`src/rtl/fifo_flow_ctrl.sv`:
```
// fifo_flow_ctrl: write/read sequencing for a pointer-addressed FIFO datapath.
// Two producers share the write port under round-robin arbitration; the
// consumer pops with a one-cycle read latency. A drain request stops new
// pushes, empties the FIFO and parks the controller in HALTED.
module fifo_flow_ctrl #(
  parameter int data_width         = 10,
  parameter int address_width      = 3,
  parameter int almost_full_level  = 7,
  parameter int almost_empty_level = 1
) (
  input  logic                     clk,
  input  logic                     reset,
  input  logic                     req0,
  input  logic [data_width-1:0]    data0,
  input  logic                     req1,
  input  logic [data_width-1:0]    data1,
  output logic                     gnt0,
  output logic                     gnt1,
  input  logic                     pop_req,
  input  logic                     drain,
  output logic                     wr_enable,
  output logic                     rd_enable,
  output logic [address_width-1:0] wr_ptr,
  output logic [address_width-1:0] rd_ptr,
  output logic [data_width-1:0]    fifo_data_in,
  output logic                     pop_valid,
  output logic [address_width:0]   count,
  output logic                     full,
  output logic                     empty,
  output logic                     almost_full,
  output logic                     almost_empty,
  output logic                     err_underflow,
  output logic                     drain_done
);

  localparam logic [address_width:0] depth_c = (address_width+1)'(2**address_width);
  localparam logic [address_width:0] af_c    = (address_width+1)'(almost_full_level);
  localparam logic [address_width:0] ae_c    = (address_width+1)'(almost_empty_level);

  typedef enum logic [1:0] {RUN = 2'd0, DRAIN = 2'd1, HALTED = 2'd2} state_t;

  state_t state, state_nxt;
  logic   last_grant;  // 1: producer 1 was granted last, so producer 0 wins a tie
  logic   push_ok;

  assign full         = (count == depth_c);
  assign empty        = (count == '0);
  assign almost_full  = (count >= af_c);
  assign almost_empty = (count <= ae_c);

  // state register
  always_ff @(posedge clk) begin
    if (reset) state <= RUN;
    else       state <= state_nxt;
  end

  // next-state: a drain dropped early returns to RUN before it can halt
  always_comb begin
    state_nxt = state;
    case (state)
      RUN:     if (drain) state_nxt = DRAIN;
      DRAIN:   if (!drain) state_nxt = RUN;
               else if (empty && !pop_valid) state_nxt = HALTED;
      HALTED:  if (!drain) state_nxt = RUN;
      default: state_nxt = RUN;
    endcase
  end

  // outputs: grant gating on current state, round-robin tie break, pop gating
  always_comb begin
    push_ok      = (state == RUN) && !full && !reset;
    gnt0         = push_ok && req0 && (!req1 || last_grant);
    gnt1         = push_ok && req1 && (!req0 || !last_grant);
    wr_enable    = gnt0 | gnt1;
    fifo_data_in = gnt1 ? data1 : data0;
    rd_enable    = pop_req && !empty && (state != HALTED) && !reset;
    drain_done   = (state == HALTED);
  end

  // pointers, occupancy, read-valid pipeline, sticky underflow, arbiter history
  always_ff @(posedge clk) begin
    if (reset) begin
      wr_ptr        <= '0;
      rd_ptr        <= '0;
      count         <= '0;
      pop_valid     <= 1'b0;
      err_underflow <= 1'b0;
      last_grant    <= 1'b1;
    end else begin
      if (wr_enable) wr_ptr <= wr_ptr + address_width'(1);
      if (rd_enable) rd_ptr <= rd_ptr + address_width'(1);
      case ({wr_enable, rd_enable})
        2'b10:   count <= count + (address_width+1)'(1);
        2'b01:   count <= count - (address_width+1)'(1);
        default: count <= count;
      endcase
      pop_valid <= rd_enable;
      if (pop_req && empty) err_underflow <= 1'b1;
      if (gnt0)      last_grant <= 1'b0;
      else if (gnt1) last_grant <= 1'b1;
    end
  end

  // occupancy must stay within 0..depth; a violation is a controller bug
  always_ff @(posedge clk) begin
    if (!reset) begin
      assert (count <= depth_c);
      assert (!(wr_enable && !rd_enable && full));
      assert (!(rd_enable && !wr_enable && empty));
    end
  end

endmodule

```
`config.mk`:
```
export PLATFORM = ihp-sg13g2
export DESIGN_NAME = fifo_flow_ctrl
export DESIGN_NICKNAME = d
export VERILOG_FILES = /design/src/rtl/fifo_flow_ctrl.sv
export SDC_FILE = /design/constraint.sdc
export NUM_CORES = 1
export LEC_CHECK = 0
export BUFFER_PORTS_ARGS = -buffer_cell sg13g2_buf_1
export CORE_MARGIN = 18
export CORE_UTILIZATION = 41
export DETAILED_ROUTE_END_ITERATION = 7
export PLACE_DENSITY = 0.88
export SYNTH_ARGS = -nofsm -noshare
export SYNTH_HDL_FRONTEND = slang
export SYNTH_SLANG_ARGS = --single-unit
```
`constraint.sdc`:
```
create_clock -name clk -period 1.05 [get_ports clk]
set_input_delay 0.0525 -clock clk [delete_from_list [all_inputs] [get_ports clk]]
set_output_delay 0.0525 -clock clk [all_outputs]
set_load 0.02 [all_outputs]
```
## After elaboration in Yosys (flattened, before gate mapping)

Index checks and enable logic that the tools add are counted.

| cells by class | value |
|---|---|
| add/sub/neg operators | 4 |
| magnitude comparators | 2 |
| equal/unequal tests | 9 |
| muxes and demuxes | 9 |
| bitwise logic cells | 1 |
| reduce and logical (&&, ||, !) cells | 25 |

Operators by type and width:

| cell | count |
|---|---|
| $logic_and A1 B1 Y1 | 11 |
| $mux W10 | 1 |
| $mux W2 | 4 |
| $pmux W4 S2 | 1 |
| $logic_not A1 Y1 | 7 |
| $add A3 B1 Y3 const B | 2 |
| $ne A2 B2 Y1 const B | 3 |
| $pmux W2 S3 | 1 |
| $add A4 B1 Y4 const B | 1 |
| $eq A2 B1 Y1 const B | 2 |
| $eq A2 B2 Y1 const B | 2 |
| $eq A4 B4 Y1 const B | 1 |
| $ge A4 B3 Y1 const B | 1 |
| $le A4 B1 Y1 const B | 1 |
| $logic_not A4 Y1 | 1 |
| $reduce_bool A2 Y1 | 2 |
| $sub A4 B1 Y4 const B | 1 |
| $ne A3 B3 Y1 const B | 1 |
| $reduce_and A3 Y1 | 1 |
| $logic_not A2 Y1 | 1 |
| $logic_or A1 B1 Y1 | 2 |
| $mux W1 | 2 |
| $or A1 B1 Y1 | 1 |

| word-level totals | value |
|---|---|
| register bits after elaboration | 15 |

## Logic depth before layout (Yosys ltp)

Gate-level depths: netlist (run 1).

| logic depth | value |
|---|---|
| word-level depth | 9 |
| mapped depth | 7 |
| depth with buffers taken out | 6 |

## Worst setup path before layout (run 1)

No wires, ideal clock.

| timing | value |
|---|---|
| kind | register to register |
| start point | register count[3] |
| end point | register rd_ptr[2] |
| arrival time | 1.116 ns |
| setup slack | -0.186 ns |
| cell stages (with the launch flop) | 8 |
| buffers on the path | 1 |
| clock period less this slack | 1.236 ns |
| cells stage by stage | dfrbpq_1 -> buf_8 -> nor4_2 -> nand3b_1 -> inv_1 -> nand3_1 -> xor2_1 -> nor2_1 |

| on the way | value |
|---|---|
| word-level cells in the longest chain between the ends | 5 |

RTL lines:

| what | line | RTL |
|---|---|---|
| from (decl) | 27 | `output logic [address_width:0] count,` |
| from (signal assigned) | 93 | `2'b10: count <= count + (address_width+1)'(1);` |
| from (signal assigned) | 94 | `2'b01: count <= count - (address_width+1)'(1);` |
| from (signal assigned) | 95 | `default: count <= count;` |
| $logic_not A4 Y1 | 47 | `assign empty = (count == '0);` |
| net empty | 29 | `output logic empty,` |
| $logic_not A1 Y1 | 76 | `rd_enable = pop_req && !empty && (state != HALTED) && !reset;` |
| $logic_and A1 B1 Y1 (3 in series) | 76 |  |
| net rd_enable | 22 | `output logic rd_enable,` |
| to (signal assigned) | 91 | `if (rd_enable) rd_ptr <= rd_ptr + address_width'(1);` |
| to (decl) | 24 | `output logic [address_width-1:0] rd_ptr,` |

The timed path passes the listed nets, and every way through them passes these cells.
A chain may end at the register's enable or synchronous reset.

## Worst setup path after layout (run 1)

| timing | value |
|---|---|
| start point | register state[0] |
| end point | register count[3] |

| on the way | value |
|---|---|
| word-level cells in the longest chain between the ends | 8 |
| elaborated cells between the ends (all ways) | 15 |

RTL lines:

| what | line | RTL |
|---|---|---|
| from (decl) | 42 | `state_t state, state_nxt;` |
| from (signal assigned) | 54 | `else state <= state_nxt;` |
| $logic_not A2 Y1 | 71 | `push_ok = (state == RUN) && !full && !reset;` |
| $logic_and A1 B1 Y1 (2 in series) | 71 |  |
| $logic_and A1 B1 Y1 (on tied branches) (2 in series) | 72, 73 |  |
| $or A1 B1 Y1 | 74 | `wr_enable = gnt0 \| gnt1;` |
| $eq A2 B1 Y1 / $eq A2 B2 Y1 (equally long branches) | 92 | `case ({wr_enable, rd_enable})` |
| $pmux W4 S2 / $reduce_bool A2 Y1 (equally long branches) | -- |  |

Parallel ways exist; a longest one is shown, timed or not.

==> metrics, run 1 <==
status finished with violations; failing checks negative setup slack; R2R Path Start state[0]$_SDFFE_PP0P_; Root Buffer buf_2; #FFs+latches synth 15; most common cell after layout, fill and taps aside buf_1; initial antenna violation count 0; Arr. time, crit path 1240 ps; Diodes inserted 0; via count 1112; synthesized cell area 1670 sq um; Metal3 WL 2.29 mm; max-slew violation count 0; H-tree lvl count 2; clk buf depth 2; top cell type's share of synthesized area 44.1%; drt pass-1 iters 4; Vias per Instance 5.30; final cell count without fillers 210; RSZ-0062 raised after global routing yes; Die Y 99.8 microns; vias in the first global route 1018; number of I/O port buffers 56; Filler Cell Count 178; post-synthesis sequential area ratio 44.1%; Static Leak 86.2 nW; Crit Path Category flip-flop to flip-flop; TritonCTS clock tree done; placed insts 182; final WL 5.36 mm; pins over their fanout limit 0; Metal2 WL 2.62 mm; hold path cells 3; Setup TNS Final -1720 ps; Core Footprint 3830 sq um; max-cap violations 0; hold path endpoint state[1]$_SDFFE_PP0P_; ANT nets after route 0; Initial Utilization 43.5%; FMAX 850 MHz; post-route core utilization 74.0%; xor/xnor share of the synthesized area 5.22%; yosys synthesis warning count 1; Critical Path RT 1120 ps; Boundary Pins 57; total track usage 7.27%; area fraction in compound gates after synthesis 7.83%; later-pin clock latency in the skew report 190 ps; final setup skew 9.94 ps; power density cells 553 nW/um^2; hold_sp drain; DR WL/cell 25.5 microns; worst reg-to-reg path cell count 7; final worst-path cycle share 112%; largest net degree at the start of global routing 9; CP Capture Type flip-flop; Die X 99.8 microns; # clock sinks 15; Post-route DRC 0; Slew Limit Headroom 91.4%; worst-path maximum fanout 5; post-DP HPWL 3.74 mm; mux contribution to synthesized area 13.1%; CTS clk-pin slew, worst paths 50 ps; leading area contributor after synthesis dfrbpq_1; Well Taps 0; # nets final 235; post-synthesis cell count 100; die area 9950 sq um; HP Class primary input to flip-flop; post-route minimum period 1180 ps; GP Congestion 0.517; r2r setup slk -130 ps; DRT iter0 DRCs 126; r2r endpoint count[3]$_SDFFE_PP0P_; simple-gate portion of the synthesized area 22.7%; CTS buffer count 5; Synth area leaders dfrbpq_1 44%, mux2_1 13%, a21oi_1 3.8%; wire length on Metal4 446 microns; post-synthesis cell type count 28; grt ovf 0; Critical Path Source Type flip-flop; Rows 16; cts hold-fix bufs 0; Avg Cell Area, Syn 16.7 sq um; Setup violations, final 22; Setup WS post-layout -126 ps; Peak supply drop 5.31 mV; Least-Margin Pin Slew 216 ps; most frequent cells in the layout 64 x buf_1, 20 x buf_2, 15 x tiehi; area growth from synthesis to layout 70.0%; largest family of logic cells by synthesized area simple AND/OR/NAND/NOR gates; share of cells above drive strength 1 27.6%; wire length of the first global-routing pass 7.35 mm; final hold violations 0; Pwr Total 0.00157 W
## synthesized netlist by cell type
master    count
tiehi         1
o21ai_1       3
nor3_1        3
dfrbpq_1     15
or3_1         1
mux2_1       12
nor3_2        1
nand2b_1      5
nor4_2        1
a21oi_1       7
and2_1        2
nand3b_1      3
a21o_1        2
nand4_1       1
a221oi_1      1
buf_2         2
nand2_1       5
nor2_2        1
xor2_1        3
buf_8         1
nand3_1       4
nor4_1        2
buf_4         1
nor2_1        8
xnor2_1       3
inv_1        10
nor2b_1       1
or4_2         1
## sequential cells by signal (all words and copies together), names as in the netlist
| signal | cells |
|---|---|
| state | 2 |
| rd_ptr | 3 |
| pop_valid | 1 |
| err_underflow | 1 |
| wr_ptr | 3 |
| last_grant | 1 |
| count | 4 |
## worst max-delay path by stage
stage                                startpoint                     end  cells after the start
after CTS                 count[0]$_SDFFE_PP0P_         fifo_data_in[4]                      7
after floorplan           count[3]$_SDFFE_PP0P_   count[3]$_SDFFE_PP0P_                      6
after global placement    count[2]$_SDFFE_PP0P_   count[2]$_SDFFE_PP0P_                      6
final                     state[0]$_SDFFE_PP0P_   count[3]$_SDFFE_PP0P_                      7
after detailed placement  state[1]$_SDFFE_PP0P_  wr_ptr[2]$_SDFFE_PP0P_                      7
after global routing      count[1]$_SDFFE_PP0P_  rd_ptr[2]$_SDFFE_PP0P_                      8
## power by group
part	internal (W)	switching [W]	total, W
logic	0.000261	0.000219	0.000479
registers	0.000817	0.0000198	0.000837
clock network	0.000118	0.000134	0.000252
total	0.00120	0.000373	0.00157
## critical path, stage by stage (launching register included)
cell,delay (ps)
dfrbpq_2,200
or3_1,180
buf_1,80
a221oi_1,100
buf_2,150
nand4_1,140
mux2_1,160
nor2_2,50
## cell type report
type	instances	area [sq um]	share of cell area [%]
timing repair buffer	92	983	34.7
inverter	10	61.7	2.18
tie	15	109	3.84
clock inverter	1	5.44	0.192
sequential	15	746	26.3
clock buffer	7	59.9	2.11
multi-input combinational	70	869	30.7
## cells by family (layout without fill, tap and decap cells)
kind of cell           Yosys count  after routing
buffers and inverters           14            110
AO/OA/AOI/OAI                   13             13
other                            1             15
multiplexers                    12             12
XOR/XNOR                         6              6
flip-flops                      15             15
AND/OR/NAND/NOR                 39             39
## per-stage QoR
| step | worst slack (ps) | hold WS [ps] | cell area [sq um] |
|---|---|---|---|
| floorplan | -89.5 | 150 | 1780 |
| global placement | 10.5 | 225 | 2260 |
| detailed placement | -65.4 | 232 | 2260 |
| CTS | -88.6 | 23.5 | 2540 |
| global route | -205 | 12.7 | 2830 |
| finish | -126 | 35.4 | 2830 |
## what timing repair did
action | CTS | global route
setup buffers | 13 | 8
endpoints found under the hold margin | 0 | 0
setup endpoints to repair | 20 | 26
pin swaps | 8 | 7
gates resized for setup | 28 | 31
## layer usage
layer / vias to the layer above / share of wire (%) / global-route usage, %
Metal5: - / 0 / 0
Metal4: 0 / 8.3 / 0.303
Metal1: 558 / - / -
Metal3: 70 / 43 / 10.6
Metal2: 484 / 49 / 19.3
(Power assumes the default switching activity.)
==> run 2, diff against run 1 <==
--- a/config.mk
+++ b/config.mk
@@ -7,9 +7,10 @@
 export LEC_CHECK = 0
 export BUFFER_PORTS_ARGS = -buffer_cell sg13g2_buf_1
 export CORE_MARGIN = 18
-export CORE_UTILIZATION = 41
+export CORE_UTILIZATION = 42
+export CTS_BUF_LIST = sg13g2_buf_8
 export DETAILED_ROUTE_END_ITERATION = 7
-export PLACE_DENSITY = 0.88
+export PLACE_DENSITY = 0.9
 export SYNTH_ARGS = -nofsm -noshare
 export SYNTH_HDL_FRONTEND = slang
 export SYNTH_SLANG_ARGS = --single-unit
==> metrics, run 2 (synthesis gave the netlist of run 1 again) <==
TritonCTS clock tree done (unchanged); Sw Ratio 21.7% (was 23.8%); Well Taps 0 (unchanged); largest register by flop count count (unchanged); wire length of the first global-routing pass 6.47 mm (was 7.35 mm); Comb power frac 21.5% (was 30.6%); r2r setup slk -60 ps (was -130 ps); Die Y 99.0 microns (was 99.8 microns); clock network fraction of total power 30.1% (was 16.1%); final hold violations 0 (unchanged); die area 9800 sq um (was 9950 sq um); most frequent cells in the layout 62 x buf_1, 15 x tiehi, 15 x buf_2 (was 64 x buf_1, 20 x buf_2, 15 x tiehi); Seq pwr share 48.4% (was 53.4%); Diodes inserted 0 (unchanged); Core Footprint 3770 sq um (was 3830 sq um); via count 1015 (was 1112); Root Buffer buf_8 (was buf_2); vias in the first global route 993 (was 1018); max-cap violations 0 (unchanged); Post-route DRC 0 (unchanged); Initial Utilization 44.2% (was 43.5%); area growth from synthesis to layout 59.5% (was 70.0%); pins over their fanout limit 0 (unchanged); number of I/O port buffers 56 (unchanged); drt pass-1 iters 4 (unchanged); ANT nets after route 0 (unchanged); grt ovf 0 (unchanged); post-route minimum period 1110 ps (was 1180 ps); max reg flops 4 (unchanged); Slew Limit Headroom 93.9% (was 91.4%); final setup skew 2.56 ps (was 9.94 ps); CP max stage cell dfrbpq_2 (unchanged); RSZ-0062 raised after global routing yes (unchanged); status finished with violations (unchanged); Crit Path Category flip-flop to flip-flop (unchanged); share of cells above drive strength 1 22.8% (was 27.6%); worst reg-to-reg path cell count 7 (unchanged); max-slew violation count 0 (unchanged); GP Congestion 0.523 (was 0.517); Critical Path Source Type flip-flop (unchanged); Vias per Instance 5.02 (was 5.30); r2r endpoint count[2]$_SDFFE_PP0P_ (was count[3]$_SDFFE_PP0P_); later-pin clock latency in the skew report 140 ps (was 190 ps); largest net degree at the start of global routing 9 (unchanged); DRT iter0 DRCs 45 (was 126); hold_sp drain (unchanged); Setup violations, final 15 (was 22); H-tree lvl count 2 (unchanged); HP Class primary input to flip-flop (unchanged); clk buf depth 2 (unchanged); Setup WS post-layout -61.7 ps (was -126 ps); R2R Path Start count[0]$_SDFFE_PP0P_ (was state[0]$_SDFFE_PP0P_); dpl cell area 2250 sq um (was 2260 sq um); Boundary Pins 57 (unchanged); # clock sinks 15 (unchanged); power density cells 655 nW/um^2 (was 553 nW/um^2); Critical Path, Cell by Cell buf_8, nor4_2, nand3b_1, buf_2, nand3_1, a21o_1, a21oi_2 (was or3_1, buf_1, a221oi_1, buf_2, nand4_1, mux2_1, nor2_2); DR WL/cell 22.5 microns (was 25.5 microns); CTS buffer count 5 (unchanged); final WL 4.54 mm (was 5.36 mm); dpl ws -23.9 ps (was -65.4 ps); cts hold-fix bufs 0 (unchanged); Internal 0.00136 W (was 0.00120 W); final worst-path cycle share 106% (was 112%); FMAX 899 MHz (was 850 MHz); Rows 16 (unchanged); total track usage 6.27% (was 7.27%); most common cell after layout, fill and taps aside buf_1 (unchanged); max incr delay on CP 190 ps (was 200 ps); worst-path maximum fanout 4 (was 5); hold path cells 3 (unchanged); Die X 99.0 microns (was 99.8 microns); Top Registers count: 4 flops, rd_ptr: 3 flops, wr_ptr: 3 flops (unchanged); hold path endpoint state[0]$_SDFFE_PP0P_ (was state[1]$_SDFFE_PP0P_); final design area excluding fillers 2660 sq um (was 2830 sq um); Least-Margin Pin Slew 154 ps (was 216 ps); Peak supply drop 5.77 mV (was 5.31 mV); # nets final 227 (was 235); Static Leak 88.3 nW (was 86.2 nW); post-DP HPWL 3.58 mm (was 3.74 mm); initial antenna violation count 0 (unchanged); CTS clk-pin slew, worst paths 20 ps (was 50 ps); Arr. time, crit path 1120 ps (was 1240 ps); CP Capture Type flip-flop (unchanged); Critical Path RT 1060 ps (was 1120 ps); failing checks negative setup slack (unchanged); switching pwr 0.000377 W (was 0.000373 W)
==> run 2: cell type report <==
type | count | area [sq um]
Fill cell | 179 | 1110
Multi-Input combinational cell | 70 | 864
Timing Repair Buffer | 84 | 751
Sequential cell | 15 | 746
Clock buffer | 5 | 118
Tie cell | 15 | 109
Inverter | 10 | 56.2
Clock inverter | 3 | 16.3
==> run 2: worst max path at each step <==
stage                                      from               endpoint  slack [ps]  cells past startpoint
after floorplan           count[3]$_SDFFE_PP0P_  count[3]$_SDFFE_PP0P_         -90                      6
after CTS                 count[2]$_SDFFE_PP0P_        fifo_data_in[2]         -30                      7
after global placement    count[1]$_SDFFE_PP0P_  count[2]$_SDFFE_PP0P_          20                      6
after detailed placement  count[1]$_SDFFE_PP0P_  count[2]$_SDFFE_PP0P_         -20                      6
after global routing      count[0]$_SDFFE_PP0P_  count[2]$_SDFFE_PP0P_        -130                      7
final                     count[0]$_SDFFE_PP0P_  count[2]$_SDFFE_PP0P_         -60                      7
==> run 2: through the flow <==
step	hold WS [ps]	power (W)	util, %	TNS [ps]	std cells
after detailed placement	223	0.00113	59.7	-44.2	182
after global placement	224	0.00113	59.7	0	182
after floorplan	150	0.00102	-	-326	114
final	89.2	0.00174	70.5	-400	202
after global routing	88.4	0.00181	70.5	-1380	202
after CTS	78.8	0.00170	66.5	-206	196
==> run 2: power groups by stage <==
stage,combinational (W),sequential (W),clock [W]
3_3_place_gp,0.000282,0.000844,0
3_5_place_dp,0.000288,0.000846,0
4_1_cts,0.000322,0.000841,0.000535
5_1_grt,0.000403,0.000845,0.000563
2_1_floorplan,0.000159,0.000865,0
6_report,0.000374,0.000843,0.000524
==> run 2: layer usage <==
| metal | vias to the layer above | track usage [%] | routed length, microns |
|---|---|---|---|
| Metal5 | - | 0 | 0 |
| Metal4 | 0 | 0 | 55 |
| Metal3 | 20 | 9.70 | 2140 |
| Metal2 | 455 | 16.2 | 2340 |
| Metal1 | 540 | - | - |
==> run 2: worst max-delay path, delay by kind of cell (launching register included) <==
kind	cells	cell delay [ps]
AND/OR/NAND/NOR	3	390
buffers and inverters	2	180
AO/OA/AOI/OAI	2	220
flip-flops	1	190
==> run 2: timing repair <==
action	CTS	global route
setup endpoints to repair	16	22
resized for setup	21	16
pin swaps	4	5
setup buffers	6	7
==> run 3, diff against run 2 <==
--- a/config.mk
+++ b/config.mk
@@ -10,7 +10,7 @@
 export CORE_UTILIZATION = 42
 export CTS_BUF_LIST = sg13g2_buf_8
 export DETAILED_ROUTE_END_ITERATION = 7
-export PLACE_DENSITY = 0.9
+export PLACE_DENSITY = 0.77
 export SYNTH_ARGS = -nofsm -noshare
 export SYNTH_HDL_FRONTEND = slang
 export SYNTH_SLANG_ARGS = --single-unit
==> metrics, run 3 (synthesis gave the netlist of run 1 again) <==
Critical Path Source Type flip-flop (unchanged); Top Registers count: 4 flops, rd_ptr: 3 flops, wr_ptr: 3 flops (unchanged); final WL 4.55 mm (was 4.54 mm); Post-route DRC 0 (unchanged); die area 9800 sq um (unchanged); final worst-path cycle share 105% (was 106%); final hold violations 0 (unchanged); Critical Path RT 1070 ps (was 1060 ps); max-slew violation count 0 (unchanged); failing checks negative setup slack (unchanged); r2r setup slk -60 ps (about the same); wire length of the first global-routing pass 6.72 mm (was 6.47 mm); clk buf depth 2 (unchanged); Die Y 99.0 microns (unchanged); Setup TNS Final -533 ps (was -400 ps); Setup WS post-layout -56.6 ps (was -61.7 ps); Vias per Instance 5.00 (was 5.02); Slew Limit Headroom 93.4% (was 93.9%); via count 1020 (was 1015); max reg flops 4 (unchanged); most common cell after layout, fill and taps aside buf_1 (unchanged); Static Leak 85.2 nW (was 88.3 nW); share of cells above drive strength 1 24.0% (was 22.8%); Root Buffer buf_8 (unchanged); CTS clk-pin slew, worst paths 30 ps (was 20 ps); Boundary Pins 57 (unchanged); worst reg-to-reg path cell count 7 (unchanged); r2r endpoint count[3]$_SDFFE_PP0P_ (was count[2]$_SDFFE_PP0P_); Crit Path Category flip-flop to flip-flop (unchanged); grt ovf 0 (unchanged); max-cap violations 0 (unchanged); drt pass-1 iters 4 (unchanged); largest register by flop count count (unchanged); FMAX 904 MHz (was 899 MHz); HP Class primary input to flip-flop (unchanged); worst-path maximum fanout 5 (was 4); dpl ws -12.7 ps (was -23.9 ps); Filler Cell Count 183 (was 179); cts hold-fix bufs 0 (unchanged); number of I/O port buffers 56 (unchanged); pins over their fanout limit 0 (unchanged); Die X 99.0 microns (unchanged); largest net degree at the start of global routing 9 (unchanged); DR WL/cell 22.3 microns (was 22.5 microns); initial antenna violation count 0 (unchanged); CP Capture Type flip-flop (unchanged); Diodes inserted 0 (unchanged); post-DP HPWL 3.52 mm (was 3.58 mm); final setup skew 2.92 ps (was 2.56 ps); Rows 16 (unchanged); status finished with violations (unchanged); # clock sinks 15 (unchanged); Setup violations, final 13 (was 15); R2R Path Start count[2]$_SDFFE_PP0P_ (was count[0]$_SDFFE_PP0P_); Initial Utilization 44.2% (unchanged); Peak supply drop 6.98 mV (was 5.77 mV); ANT nets after route 0 (unchanged); later-pin clock latency in the skew report 140 ps (about the same); TritonCTS clock tree done (unchanged); vias in the first global route 1054 (was 993); RSZ-0062 raised after global routing yes (unchanged); Least-Margin Pin Slew 165 ps (was 154 ps); GP Congestion 0.474 (was 0.523); Core Footprint 3770 sq um (unchanged); most frequent cells in the layout 64 x buf_1, 15 x buf_8, 15 x tiehi (was 62 x buf_1, 15 x tiehi, 15 x buf_2); CTS buffer count 5 (unchanged); Arr. time, crit path 1120 ps (about the same); power density cells 642 nW/um^2 (was 655 nW/um^2); DRT iter0 DRCs 60 (was 45); total track usage 6.40% (was 6.27%); H-tree lvl count 2 (unchanged); Critical Path Start count[2]$_SDFFE_PP0P_ (was count[0]$_SDFFE_PP0P_); post-route minimum period 1110 ps (about the same); area growth from synthesis to layout 64.3% (was 59.5%); Well Taps 0 (unchanged); # nets final 229 (was 227); Critical path destination count[3]$_SDFFE_PP0P_ (was count[2]$_SDFFE_PP0P_)
[run 3: metrics by stage]
| step | util (%) | cells | power (W) | cell area [sq um] | hold WS [ps] |
|---|---|---|---|---|---|
| 2_1_floorplan | - | 114 | 0.00102 | 1780 | 150 |
| 3_3_place_gp | 60.1 | 184 | 0.00113 | 2270 | 218 |
| 3_5_place_dp | 60.1 | 184 | 0.00114 | 2270 | 228 |
| 4_1_cts | 67.1 | 198 | 0.00170 | 2530 | 85.1 |
| 5_1_grt | 72.6 | 204 | 0.00183 | 2740 | 104 |
| 6_report | 72.6 | 204 | 0.00176 | 2740 | 93.8 |
[run 3: worst min path at each step]
stage	startpoint	endpoint	cells past startpoint
floorplan	drain	state[1]$_SDFFE_PP0P_	2
global placement	drain	state[1]$_SDFFE_PP0P_	3
CTS	drain	state[1]$_SDFFE_PP0P_	3
finish	drain	state[1]$_SDFFE_PP0P_	3
detailed placement	drain	state[1]$_SDFFE_PP0P_	3
global route	drain	state[1]$_SDFFE_PP0P_	3
[run 3: worst max-delay path, cell delays in order, from the launching register on]
cell	delay (ps)
dfrbpq_2	200
nor4_2	190
nand3b_1	130
buf_2	130
buf_1	100
o21ai_1	70
mux2_1	130
nor2_2	40
[run 3: per-layer routing]
layer,part of all wire (%),wire length (microns),vias to the layer above,track usage [%]
Metal5,0,0,-,0
Metal4,1.2,54,0,0
Metal3,35,1610,14,8.28
Metal2,63,2890,464,18.7
Metal1,-,-,542,-
[run 3: where the power goes]
group | switching (W) | internal [W]
Combinational | 0.000195 | 0.000190
Sequential | 0.0000216 | 0.000821
Clock | 0.000173 | 0.000358
[run 3: what timing repair did]
item	4_1_cts	5_1_grt
gates resized for setup	21	21
setup buffers	6	8
endpoints found under the setup margin	16	23
pin swaps	3	7
hold endpoints to repair	0	0
[run 3: layout make-up]
type / count / area, sq um / area share (%)
tie: 15 / 109 / 3.97
sequential: 15 / 742 / 27.1
multi-input combinational: 70 / 884 / 32.3
clock buffer: 5 / 118 / 4.30
timing repair buffer: 86 / 809 / 29.5
inverter: 10 / 61.7 / 2.25
clock inverter: 3 / 16.3 / 0.596
